## src/rtl/botao_condicionador_pkg.sv

```systemverilog
// Shared definitions for the pedestrian button conditioner: FSM encoding and default timings.
package botao_condicionador_pkg;

  typedef enum logic [1:0] {
    ST_IDLE    = 2'd0,
    ST_PENDING = 2'd1,
    ST_LOCKOUT = 2'd2
  } state_t;

  localparam int DEBOUNCE_DEF = 4;
  localparam int LOCKOUT_DEF  = 8;
  localparam int CNT_W_DEF    = 8;

endpackage

```

## src/rtl/botao_debounce.sv

```systemverilog
// Two-flop synchroniser followed by a consecutive-sample debounce on the raw button level.
module botao_debounce
  import botao_condicionador_pkg::*;
#(
  parameter int DEBOUNCE = DEBOUNCE_DEF,
  parameter int CNT_W    = CNT_W_DEF
) (
  input  logic clk,
  input  logic rst,
  input  logic bt_raw,
  output logic pressed
);

  localparam logic [CNT_W-1:0] DCNT_LAST = CNT_W'(DEBOUNCE - 1);

  logic             s1_q;
  logic             s2_q;
  logic             db_q;
  logic             db_d;
  logic [CNT_W-1:0] dcnt_q;
  logic [CNT_W-1:0] dcnt_d;

  // The counter only runs while the synchronised level disagrees with the stable one.
  always_comb begin
    db_d   = db_q;
    dcnt_d = '0;
    if (s2_q != db_q) begin
      if (dcnt_q == DCNT_LAST) begin
        db_d = s2_q;
      end else begin
        dcnt_d = dcnt_q + CNT_W'(1);
      end
    end
  end

  always_ff @(posedge clk) begin
    if (!rst) begin
      s1_q   <= 1'b0;
      s2_q   <= 1'b0;
      db_q   <= 1'b0;
      dcnt_q <= '0;
    end else begin
      s1_q   <= bt_raw;
      s2_q   <= s1_q;
      db_q   <= db_d;
      dcnt_q <= dcnt_d;
    end
  end

  assign pressed = db_q;

endmodule

```

## src/rtl/botao_condicionador.sv

```systemverilog
// Pedestrian button conditioner: debounce, rising-edge detect and a request/ack FSM
// with a post-service lockout. bt is a one-cycle pulse that feeds semaforo.bt.
module botao_condicionador
  import botao_condicionador_pkg::*;
#(
  parameter int DEBOUNCE = DEBOUNCE_DEF,
  parameter int LOCKOUT  = LOCKOUT_DEF,
  parameter int CNT_W    = CNT_W_DEF
) (
  input  logic clk,
  input  logic rst,
  input  logic bt_raw,
  input  logic ack,
  output logic bt,
  output logic req,
  output logic pressed
);

  localparam logic [CNT_W-1:0] LCNT_INIT = (LOCKOUT > 0) ? CNT_W'(LOCKOUT - 1) : '0;

  logic             db_prev_q;
  logic             press;
  state_t           state_q;
  state_t           state_d;
  logic [CNT_W-1:0] lcnt_q;
  logic [CNT_W-1:0] lcnt_d;
  logic             bt_q;
  logic             bt_d;
  logic             req_q;
  logic             req_d;

  botao_debounce #(
    .DEBOUNCE (DEBOUNCE),
    .CNT_W    (CNT_W)
  ) u_debounce (
    .clk     (clk),
    .rst     (rst),
    .bt_raw  (bt_raw),
    .pressed (pressed)
  );

  assign press = pressed & ~db_prev_q;

  always_ff @(posedge clk) begin
    if (!rst) begin
      db_prev_q <= 1'b0;
      state_q   <= ST_IDLE;
      lcnt_q    <= '0;
      bt_q      <= 1'b0;
      req_q     <= 1'b0;
    end else begin
      db_prev_q <= pressed;
      state_q   <= state_d;
      lcnt_q    <= lcnt_d;
      bt_q      <= bt_d;
      req_q     <= req_d;
    end
  end

  always_comb begin
    state_d = state_q;
    case (state_q)
      ST_IDLE:    if (press) state_d = ST_PENDING;
      ST_PENDING: if (ack) state_d = (LOCKOUT > 0) ? ST_LOCKOUT : ST_IDLE;
      ST_LOCKOUT: if (lcnt_q == '0) state_d = ST_IDLE;
      default:    state_d = ST_IDLE;
    endcase
  end

  // Ack takes priority over a press while pending, so a press there never pulses bt.
  always_comb begin
    bt_d   = 1'b0;
    req_d  = 1'b0;
    lcnt_d = lcnt_q;
    case (state_q)
      ST_IDLE: begin
        if (press) begin
          bt_d  = 1'b1;
          req_d = 1'b1;
        end
      end
      ST_PENDING: begin
        req_d = ~ack;
        if (ack) lcnt_d = LCNT_INIT;
      end
      ST_LOCKOUT: begin
        if (lcnt_q != '0) lcnt_d = lcnt_q - CNT_W'(1);
      end
      default: begin
        lcnt_d = '0;
      end
    endcase
  end

  assign bt  = bt_q;
  assign req = req_q;

endmodule
```

## config.mk

```make
export PLATFORM = ihp-sg13g2
export DESIGN_NAME = botao_condicionador
export DESIGN_NICKNAME = d
export VERILOG_FILES = /design/src/rtl/botao_condicionador_pkg.sv /design/src/rtl/botao_debounce.sv /design/src/rtl/botao_condicionador.sv
export SDC_FILE = /design/constraint.sdc
export NUM_CORES = 1
export LEC_CHECK = 0
export ABC_AREA = 1
export BUFFER_PORTS_ARGS = -buffer_cell sg13g2_buf_2
export CORE_AREA = 24 24 87 90
export DETAILED_ROUTE_END_ITERATION = 6
export DIE_AREA = 0 0 111 114
export GPL_ROUTABILITY_DRIVEN = 0
export PLACE_DENSITY = 0.75
export SYNTH_ARGS = -nofsm -noshare
export SYNTH_HDL_FRONTEND = slang
export SYNTH_HIERARCHICAL = 1
export SYNTH_SLANG_ARGS = --single-unit
```

## constraint.sdc

```tcl
create_clock -name clk -period 1.55 [get_ports clk]
set_input_delay 0.31 -clock clk [delete_from_list [all_inputs] [get_ports clk]]
set_output_delay 0.31 -clock clk [all_outputs]
set_load 0.01 [all_outputs]
```

; After elaboration in Yosys (flattened, before gate mapping)
; Index checks and enable logic that the tools add are counted.
[totals]
regBits = 24
in_bits = 4
output_inout_bits = 3
word_cells = 42
[classes]
addsub = 2
n_eq_ne = 8
muxes = 9
n_bitwise = 6
reduce_logical = 8
[ops]
columns = operator, n
row1 = $pmux W8 S3, 1
row2 = $mux W8, 2
row3 = $add A8 B1 Y8 const B, 1
row4 = $eq A8 B2 Y1 const B, 1
row5 = $logic_not A8 Y1, 1
row6 = $ne A2 B2 Y1 const B, 4
row7 = $reduce_bool A8 Y1, 1
row8 = $sub A8 B1 Y8 const B, 1
row9 = $mux W2, 3
row10 = $pmux W2 S3, 1
row11 = $reduce_and A3 Y1, 2
row12 = $not A1 Y1, 5
row13 = $reduce_and A2 Y1, 2
row14 = $reduce_or A3 Y1, 1
row15 = $eq A2 B1 Y1 const B, 1
row16 = $eq A2 B2 Y1 const B, 1
row17 = $logic_not A2 Y1, 1
row18 = $pmux W1 S2, 1
row19 = $and A1 B1 Y1, 1
row20 = $mux W1, 1
row21 = $ne A1 B1 Y1, 1

; Logic depth before layout (Yosys ltp)
; Gate-level depths: netlist of run 1.
[logic_depth]
ltp_word = 4
mapped_depth = 8
depth_no_buf = 8

; By module
; The synthesis of run 1 kept the hierarchy.
[modules_own_cells]
columns = mod, instances, cells_each, area_each_um2, seq_area_each_um2
row1 = botao_condicionador, 1, 84, 1219.3, 636.9
row2 = botao_debounce, 1, 57, 909.0, 538.9

; Worst setup path after synthesis of run 1
; OpenSTA, ideal clock, no wires.
[synth_timing]
kind = flip-flop to flip-flop
from = register lcnt_q[0]
to = register lcnt_q[0]
arrival_time_ns = 0.970
required_ns = 1.432
path_slack_ns = 0.462
stages_incl_launch_ff = 9
synth_period_minus_slack_ns = 1.088
path_cell_list = dfrbpq_1 -> nor2_2 -> nand4_1 -> nor3_2 -> nand3_1 -> nand2_2 -> inv_2 -> nor2_1 -> nor2_1
[synth_via]
elab_chain_cells = 3
[synth_rtl]
columns = item, line_no
row1 = "start, declared", botao_condicionador.sv:25  ; logic [CNT_W-1:0] lcnt_q;
row2 = "start signal, assigned", botao_condicionador.sv:54  ; lcnt_q <= lcnt_d;
row3 = $sub A8 B1 Y8 or $reduce_bool A8 Y1 (tied branches), botao_condicionador.sv:87  ; if (lcnt_q != '0) lcnt_d = lcnt_q - CNT_W'(1);
row4 = $mux W8 or $ne A2 B2 Y1 (tied branches), -
row5 = $pmux W8 S3 or $reduce_and A3 Y1 (tied branches), -
; Parallel ways exist; a longest one is shown, timed or not. The select of a mux whose other input is x is not followed.
; A chain may end at the register's enable or synchronous reset.

; Worst setup path in the final report of run 1
[layout_timing]
from = register lcnt_q[0]
to = register lcnt_q[2]
; Same word-level chain as after synthesis.

==> impl_metrics.json, run 1 <==
{
  "setup_viol": 0,
  "grt_pass1_vias": 899,
  "crit_chain": "nor2_2 -> nand4_1 -> nor3_2 -> nand3_1 -> nand2_2 -> inv_2 -> nor2_1 -> nor2_1",
  "start_kind": "flip-flop",
  "cp-endpoint": "lcnt_q[2]$_SDFFE_PN0P_",
  "antenna_found_initial": 0,
  "avgRoutedWirePerCell_um": 16.4,
  "io_buffers": 6,
  "viasPerCell": 5.12,
  "synth-seq-cells": 24,
  "syn-instance-count": 141,
  "max-cap-violations": 0,
  "max_slew_margin": 0.899,
  "final_area_um2": 2400,
  "clk_latency_ns": 0.19,
  "r2r-end": "lcnt_q[2]$_SDFFE_PN0P_",
  "post_dp_cell_area_um2": 2350,
  "tns_ns": 0,
  "ys_types": 20,
  "timing.rr.start": "lcnt_q[0]$_SDFFE_PN0P_",
  "status": "finished, final reports clean",
  "p_leak_nw": 94.6,
  "critPathKind": "reg2reg",
  "power-per-cell-area_nw_per_um2": 432,
  "finalCritPeriodShare": 0.821,
  "cts_resized": 0,
  "hpwlAfterDp_um": 2260,
  "wl_metal4_um": 36,
  "taps": 0,
  "cts_tree": "built",
  "wl_metal2_um": 1520,
  "drive_gt1_frac": 0.0971,
  "seq_area_frac_synth": 0.552,
  "grt_util_all_layers": 0.0359,
  "crit_path_start": "lcnt_q[0]$_SDFFE_PN0P_",
  "yosys_warnings": 4,
  "final_cell_mix": "24 x inv_1, 24 x dfrbpq_1, 24 x tiehi",
  "cts_buffer_depth": 2,
  "ir_worst_vdd_v": 0.00491,
  "worstPathRequired_ns": 1.63,
  "synth_area_per_cell_um2": 15.1,
  "ff2ff_setup_slack_ns": 0.28,
  "route.detailed.drc": 0,
  "final_hold_viol_count": 0,
  "hold_path_class": "in2reg",
  "dr.pass1.iters": 4,
  "final_max_slew_viol_count": 0,
  "path_clk_slew_ns": 0.07,
  "endpoint_kind": "flip-flop",
  "cp_max_fo": 5,
  "drtIter0Drc": 41,
  "nFillCells": 204,
  "clock.fmax_mhz": 786,
  "synthesis.area_um2": 2130,
  "arrival_ns": 1.35,
  "crit_path_frequent_cell": "nor2_1",
  "worst_path_max_delay_cell": "dfrbpq_1",
  "tightestPinTransition_ns": 0.253,
  "dpl.cell_count": 170,
  "hold_buffers": 0,
  "die_w_um": 111,
  "wl_um": 2860,
  "htreeDepth": 2,
  "layout.nets": 181,
  "metal3_length_um": 1310,
  "cpPeakStageDelay_ns": 0.24,
  "reg2regPathDepth": 8,
  "grt_pass1_wl_um": 5120,
  "utilization": 0.630,
  "num_antenna_cells": 0,
  "cts_made_buffers": 5,
  "root_buffer": "buf_2",
  "final_cells": 175,
  "area_growth_pct": 12.5,
  "skew_ns": 0.00869,
  "die_h_um": 114,
  "rows": 16,
  "grt_max_degree": 9,
  "num_vias": 896,
  "rsz0062_at_grt": "false",
  "fin_crit_ns": 1.27,
  "cts.sinks": 24,
  "ios": 7,
  "grt-ovfl-total": 0,
  "ant_nets": 0,
  "cts_setup_buffers": 0,
  "drv_fanout": 0,
  "start_util": 0.560,
  "coreArea_um2": 3800,
  "dieArea_um2": 12700
}
[power by group]
group	switching [mW]	total [mW]	internal (mW)
Combinational	0.0147	0.0191	0.00435
Sequential	0.00104	0.834	0.833
Clock	0.117	0.182	0.0646
[through the flow]
stage / power, mW / setup WS [ns] / hold WS (ns)
after floorplan: 0.861 / 0.462 / 0.239
after global placement: 0.867 / 0.374 / 0.242
after detailed placement: 0.868 / 0.305 / 0.249
after CTS: 1.04 / 0.280 / 0.247
after global routing: 1.07 / 0.132 / 0.243
final: 1.04 / 0.278 / 0.256
[how the worst min path moves through the flow]
stage                                     from                          to  depth (start not counted)
floorplan           u_debounce/s1_q$_SDFF_PN0_  u_debounce/s2_q$_SDFF_PN0_                          2
global route                            bt_raw  u_debounce/s1_q$_SDFF_PN0_                          3
global placement    u_debounce/s1_q$_SDFF_PN0_  u_debounce/s2_q$_SDFF_PN0_                          2
CTS                                     bt_raw  u_debounce/s1_q$_SDFF_PN0_                          3
detailed placement  u_debounce/s1_q$_SDFF_PN0_  u_debounce/s2_q$_SDFF_PN0_                          2
finish                                  bt_raw  u_debounce/s1_q$_SDFF_PN0_                          3
[sequential cells by signal (all words and copies together) (netlist names)]
name                cells
bt                      1
u_debounce/pressed      1
req                     1
db_prev_q               1
u_debounce/dcnt_q       8
u_debounce/s2_q         1
state_q                 2
u_debounce/s1_q         1
lcnt_q                  8
[metal layers]
metal | GRT usage | part of all wire | vias to the layer above
Metal2 | 0.0902 | 0.53 | 374
Metal4 | 0 | 0.013 | 0
Metal5 | 0 | 0 | -
Metal3 | 0.0577 | 0.46 | 15
Metal1 | - | - | 507
[synthesized netlist by cell type (all sizes together)]
| library cell | number | area, um2 |
|---|---|---|
| nor2 | 19 | 142 |
| o21ai | 3 | 27.2 |
| inv | 25 | 138 |
| nand2b | 2 | 18.1 |
| nand3 | 6 | 54.4 |
| dfrbpq | 24 | 1180 |
| nor3 | 8 | 87.1 |
| nand4 | 2 | 21.8 |
| nor4 | 2 | 21.8 |
| a21oi | 15 | 136 |
| xnor2 | 5 | 72.6 |
| tiehi | 2 | 14.5 |
| and2 | 2 | 18.1 |
| nor2b | 3 | 30.8 |
| nand2 | 23 | 171 |
[layout make-up]
cell class,count,area (um2),area share
sequential,24,1180,0.491
multi-input combinational,90,800,0.334
tie,24,174,0.0727
inverter,25,138,0.0576
timing repair buffer,7,61.7,0.0258
clock buffer,5,45.4,0.0189
[kinds of logic (layout without fill, tap and decap cells)]
| family | Yosys count | in the layout | synth area share |
|---|---|---|---|
| compound gates | 18 | 18 | 0.0767 |
| xor+xnor | 5 | 5 | 0.0341 |
| buf+inv | 25 | 37 | 0.0648 |
| flops | 24 | 24 | 0.552 |
| other cells | 2 | 24 | 0.00682 |
| simple gates | 67 | 67 | 0.265 |
[worst max-delay path, delay by kind of cell, from the launching register on]
kind	cells	cell delay, ns
flops	1	0.24
buf+inv	1	0.05
simple gates	7	0.87
Power figures use the tool's default switching activity.
==> run 2: changes to the inputs <==
Settings changed: ABC_AREA 1 to 0, CORE_AREA 24 24 87 90 to not set, CORE_MARGIN set to 24, CORE_UTILIZATION set to 53, DIE_AREA 0 0 111 114 to not set, PLACE_DENSITY 0.75 to 0.76.
Clock period 1.55 ns to 1.1 ns, I/O delays scaled along.
==> impl_metrics.json, run 2 <==
{
  "grt_pass1_vias": 936,
  "fin_crit_ns": 0.995,
  "synthTopCellsByArea": "dfrbpq_1 55%, nor2_1 6.4%, a21oi_1 5.1%, xor2_1 4.1%, o21ai_1 3.8%",
  "ant_nets": 0,
  "max-cap-violations": 0,
  "synthFlopType": "dfrbpq_1",
  "antenna_found_initial": 0,
  "clock.fmax_mhz": 1010,
  "tightestPinTransition_ns": 0.222,
  "utilization": 0.631,
  "post-place-ws_ns": 0.130,
  "route.detailed.drc": 0,
  "cp_max_fo": 5,
  "hold_path_class": "in2reg",
  "yosys-top-cells-count": "24 x dfrbpq_1, 19 x nor2_1, 12 x a21oi_1, 9 x o21ai_1",
  "wl_um": 3190,
  "clk_latency_ns": 0.21,
  "num_antenna_cells": 0,
  "max_slew_margin": 0.912,
  "rows": 16,
  "drtIter0Drc": 105,
  "synthesis.area_um2": 2140,
  "drive_gt1_frac": 0.0818,
  "rsz0062_at_grt": "false",
  "hold_buffers": 0,
  "viasPerCell": 5.83,
  "dr.pass1.iters": 4,
  "layout.nets": 165,
  "path_clk_slew_ns": 0.07,
  "post_dp_cell_area_um2": 2370,
  "drv_fanout": 0,
  "hpwlAfterDp_um": 2500,
  "ios": 7,
  "num_vias": 927,
  "tns_ns": 0,
  "yosys_warnings": 4,
  "synth_top_area_share": 0.548,
  "grt_max_degree": 9,
  "coreArea_um2": 3830,
  "status": "finished, final reports clean",
  "worst_slack_ns": 0.105,
  "critPathKind": "reg2reg",
  "cts_tree": "built",
  "grt-ovfl-total": 0,
  "skew_ns": 0.0166,
  "grt_util_all_layers": 0.0399,
  "cts_setup_buffers": 0,
  "htreeDepth": 2,
  "ys_types": 24,
  "final_cell_mix": "24 x dfrbpq_1, 24 x tiehi, 19 x nor2_1",
  "worstPathRequired_ns": 1.19,
  "taps": 0,
  "cts_buffer_depth": 2,
  "cts_made_buffers": 5,
  "die_w_um": 112,
  "avgRoutedWirePerCell_um": 20.1,
  "yosys.cell_count.top_type": "dfrbpq_1",
  "whs_ns": 0.180,
  "finalCritPeriodShare": 0.905,
  "root_buffer": "buf_2",
  "start_util": 0.560,
  "reg_top3": "lcnt_q: 8 flops, u_debounce/dcnt_q: 8 flops, state_q: 2 flops",
  "yosysTopAreaCell": "dfrbpq_1",
  "start_kind": "flip-flop",
  "grt_pass1_wl_um": 5430,
  "synth_area_per_cell_um2": 17.3,
  "cts_resized": 0,
  "final_area_um2": 2420,
  "seq_area_frac_synth": 0.548,
  "area_growth_pct": 12.7,
  "die_h_um": 112,
  "cts.sinks": 24,
  "arrival_ns": 1.09,
  "setup_viol": 0,
  "p_leak_nw": 97.5,
  "power-per-cell-area_nw_per_um2": 607,
  "dieArea_um2": 12500,
  "ir_worst_vdd_v": 0.00418,
  "final_hold_viol_count": 0,
  "io_buffers": 6,
  "final_max_slew_viol_count": 0,
  "synth-seq-cells": 24,
  "endpoint_kind": "flip-flop",
  "syn-instance-count": 124
}
==> run 2: cell count changes after synthesis, moves of 3 or more <==
cell and change:
a21oi_1 -3, inv_1 -17, nand2_1 -17, o21ai_1 +6, or4_1 +3, xnor2_1 -3, xor2_1 +6
==> run 2: final timing paths <==
check                                  start                               to  slack [ns]  cells past startpoint
max          u_debounce/dcnt_q[4]$_SDFF_PP0_  u_debounce/pressed$_SDFFE_PN0P_        0.10                      4
min                                   bt_raw       u_debounce/s1_q$_SDFF_PN0_        0.18                      2
max reg2reg  u_debounce/dcnt_q[4]$_SDFF_PP0_  u_debounce/pressed$_SDFFE_PN0P_        0.10                      4
min reg2reg       u_debounce/s1_q$_SDFF_PN0_       u_debounce/s2_q$_SDFF_PN0_        0.26                      1
==> run 2: cells by family (layout without fill, tap and decap cells) <==
| group | Yosys count | after routing | synth area share |
|---|---|---|---|
| and+or+nand+nor | 57 | 57 | 0.251 |
| muxes | 2 | 2 | 0.0169 |
| other | 2 | 24 | 0.00677 |
| AOI/OAI and AO/OA | 23 | 23 | 0.101 |
| DFF | 24 | 24 | 0.548 |
| buffers and inverters | 8 | 21 | 0.0220 |
| xor gates and xnor gates | 8 | 8 | 0.0541 |
==> run 2: routing by layer <==
layer,GRT usage,wire length (um),vias to the layer above
Metal1,-,-,495
Metal2,0.0978,1650,412
Metal3,0.0655,1460,20
Metal4,0,78,0
Metal5,0,0,-
==> run 2: layout make-up <==
cell class,count,area (um2)
inverter,7,38.1
timing repair buffer,9,76.2
tie,24,174
multi-input combinational,90,907
fill,198,1420
clock buffer,5,45.4
sequential,24,1180
==> run 2: per-stage QoR <==
step                      instances  power, mW
final                           159       1.47
after global routing            159       1.51
after CTS                       159       1.47
after detailed placement        154       1.22
after global placement          154       1.22
after floorplan                 146       1.21
==> run 2: critical path, cell delays in order (launching register included) <==
cell and delay (ns):
dfrbpq_1 0.23, or4_1 0.21, or4_1 0.22, mux2_1 0.15
and2_1 0.09
==> run 2: power by group <==
group	internal [mW]	switching, mW
clock network	0.0911	0.173
registers	1.17	0.00165
logic	0.00667	0.0203
total	1.27	0.195
==> run 3: changes to the inputs <==
Settings changed: ABC_AREA 0 to 1.
==> impl_metrics.json, run 3 (same netlist as run 1, synthesis figures left out) <==
{
  "start_kind": "flip-flop",
  "tightestPinTransition_ns": 0.207,
  "post_dp_cell_area_um2": 2390,
  "grt_util_all_layers": 0.0399,
  "worst_slack_ns": -0.0449,
  "coreArea_um2": 3830,
  "setup_viol": 7,
  "endpoint_kind": "flip-flop",
  "max-cap-violations": 0,
  "layout.nets": 191,
  "hold_path_class": "in2reg",
  "grt_max_degree": 9,
  "die_w_um": 111,
  "root_buffer": "buf_2",
  "final_cell_mix": "24 x tiehi, 23 x inv_1, 23 x dfrbpq_1",
  "drtIter0Drc": 64,
  "ios": 7,
  "tns_ns": -0.208,
  "utilization": 0.649,
  "area_growth_pct": 16.8,
  "final_hold_viol_count": 0,
  "ant_nets": 0,
  "reg2regPathDepth": 8,
  "num_vias": 969,
  "rows": 16,
  "hold_depth": 3,
  "hpwlAfterDp_um": 2510,
  "dr.pass1.iters": 4,
  "avgRoutedWirePerCell_um": 17.4,
  "grt-ovfl-total": 0,
  "power-per-cell-area_nw_per_um2": 591,
  "reg_top3": "lcnt_q: 8 flops, u_debounce/dcnt_q: 8 flops, state_q: 2 flops",
  "final_max_slew_viol_count": 0,
  "grt_pass1_vias": 939,
  "wl_um": 3210,
  "final_common_cell": "tiehi",
  "fin_crit_ns": 1.14,
  "arrival_ns": 1.23,
  "cp_max_fo": 5,
  "finalCritPeriodShare": 1.04,
  "grt_pass1_wl_um": 5520,
  "max_slew_margin": 0.917,
  "cts_buffer_depth": 2,
  "drive_gt1_frac": 0.124,
  "violations": "setup timing",
  "antenna_found_initial": 0,
  "critPathKind": "reg2reg",
  "status": "finished, violations left",
  "io_buffers": 6,
  "start_util": 0.555,
  "post-place-ws_ns": 0.0326,
  "cts_tree": "built",
  "final_area_um2": 2490,
  "skew_ns": 0.00568,
  "drv_fanout": 0,
  "viasPerCell": 5.24,
  "cts.sinks": 24,
  "htreeDepth": 2,
  "p_leak_nw": 89.1,
  "path_clk_slew_ns": 0.07,
  "clk_latency_ns": 0.20,
  "worstPathRequired_ns": 1.18,
  "rsz0062_at_grt": "true",
  "cts_made_buffers": 5,
  "dieArea_um2": 12400,
  "die_h_um": 111,
  "power_mw": 1.47,
  "num_antenna_cells": 0,
  "taps": 0,
  "hold_buffers": 0,
  "ir_worst_vdd_v": 0.00431,
  "route.detailed.drc": 0,
  "clock.fmax_mhz": 873
}
==> run 3: cell types whose count changed in the layout (fill, tap and decap cells not counted), moves of 3 or more <==
cell and delta:
buf_1 +7, nor2_2 +3, xnor2_1 +3, nand2_1 +17, or4_1 -3, o21ai_1 -6
xor2_1 -6, nor2_1 -3, inv_1 +16
==> run 3: critical path: stages, from the launching register on <==
cell and delay (ns):
dfrbpq_2 0.20, nor2_2 0.07, nand4_1 0.16, nor3_2 0.14, nand3_1 0.13, buf_1 0.10
nand2_2 0.07, nand2_1 0.08, a21oi_1 0.07
==> run 3: repair_timing <==
action | CTS | global route
endpoints found under the setup margin | 0 | 9
gates resized for setup | 0 | 5
setup buffers | 0 | 4
==> run 3: layout make-up <==
type                       instances  area, um2
inverter                          25        140
sequential                        24       1180
tie                               24        174
fill                             213       1350
timing repair buffer              17        136
multi-input combinational         90        813
clock buffer                       5       45.4
==> run 3: metal layers <==
metal | share of wire | global-route usage | wire (um)
Metal2 | 0.58 | 0.106 | 1860
Metal5 | 0 | 0 | 0
Metal3 | 0.41 | 0.0593 | 1310
Metal4 | 0.014 | 0 | 44
==> run 3: worst paths after layout <==
kind,startpoint,end,slack (ns)
worst max-delay path,lcnt_q[0]$_SDFFE_PN0P_,lcnt_q[5]$_SDFFE_PN0P_,-0.04
worst min-delay path,bt_raw,u_debounce/s1_q$_SDFF_PN0_,0.16
worst max register to register,lcnt_q[0]$_SDFFE_PN0P_,lcnt_q[5]$_SDFFE_PN0P_,-0.04
worst min register to register,u_debounce/s1_q$_SDFF_PN0_,u_debounce/s2_q$_SDFF_PN0_,0.27
==> run 3: through the flow <==
| stage | std cells | hold slack, ns |
|---|---|---|
| final | 185 | 0.158 |
| after global routing | 185 | 0.142 |
| after CTS | 181 | 0.151 |
| after detailed placement | 176 | 0.261 |
| after global placement | 176 | 0.255 |
| after floorplan | 163 | 0.239 |
==> run 3: report_power, final <==
part	internal [mW]	switching, mW
Clock	0.0911	0.176
Sequential	1.17	0.00165
Combinational	0.00617	0.0204
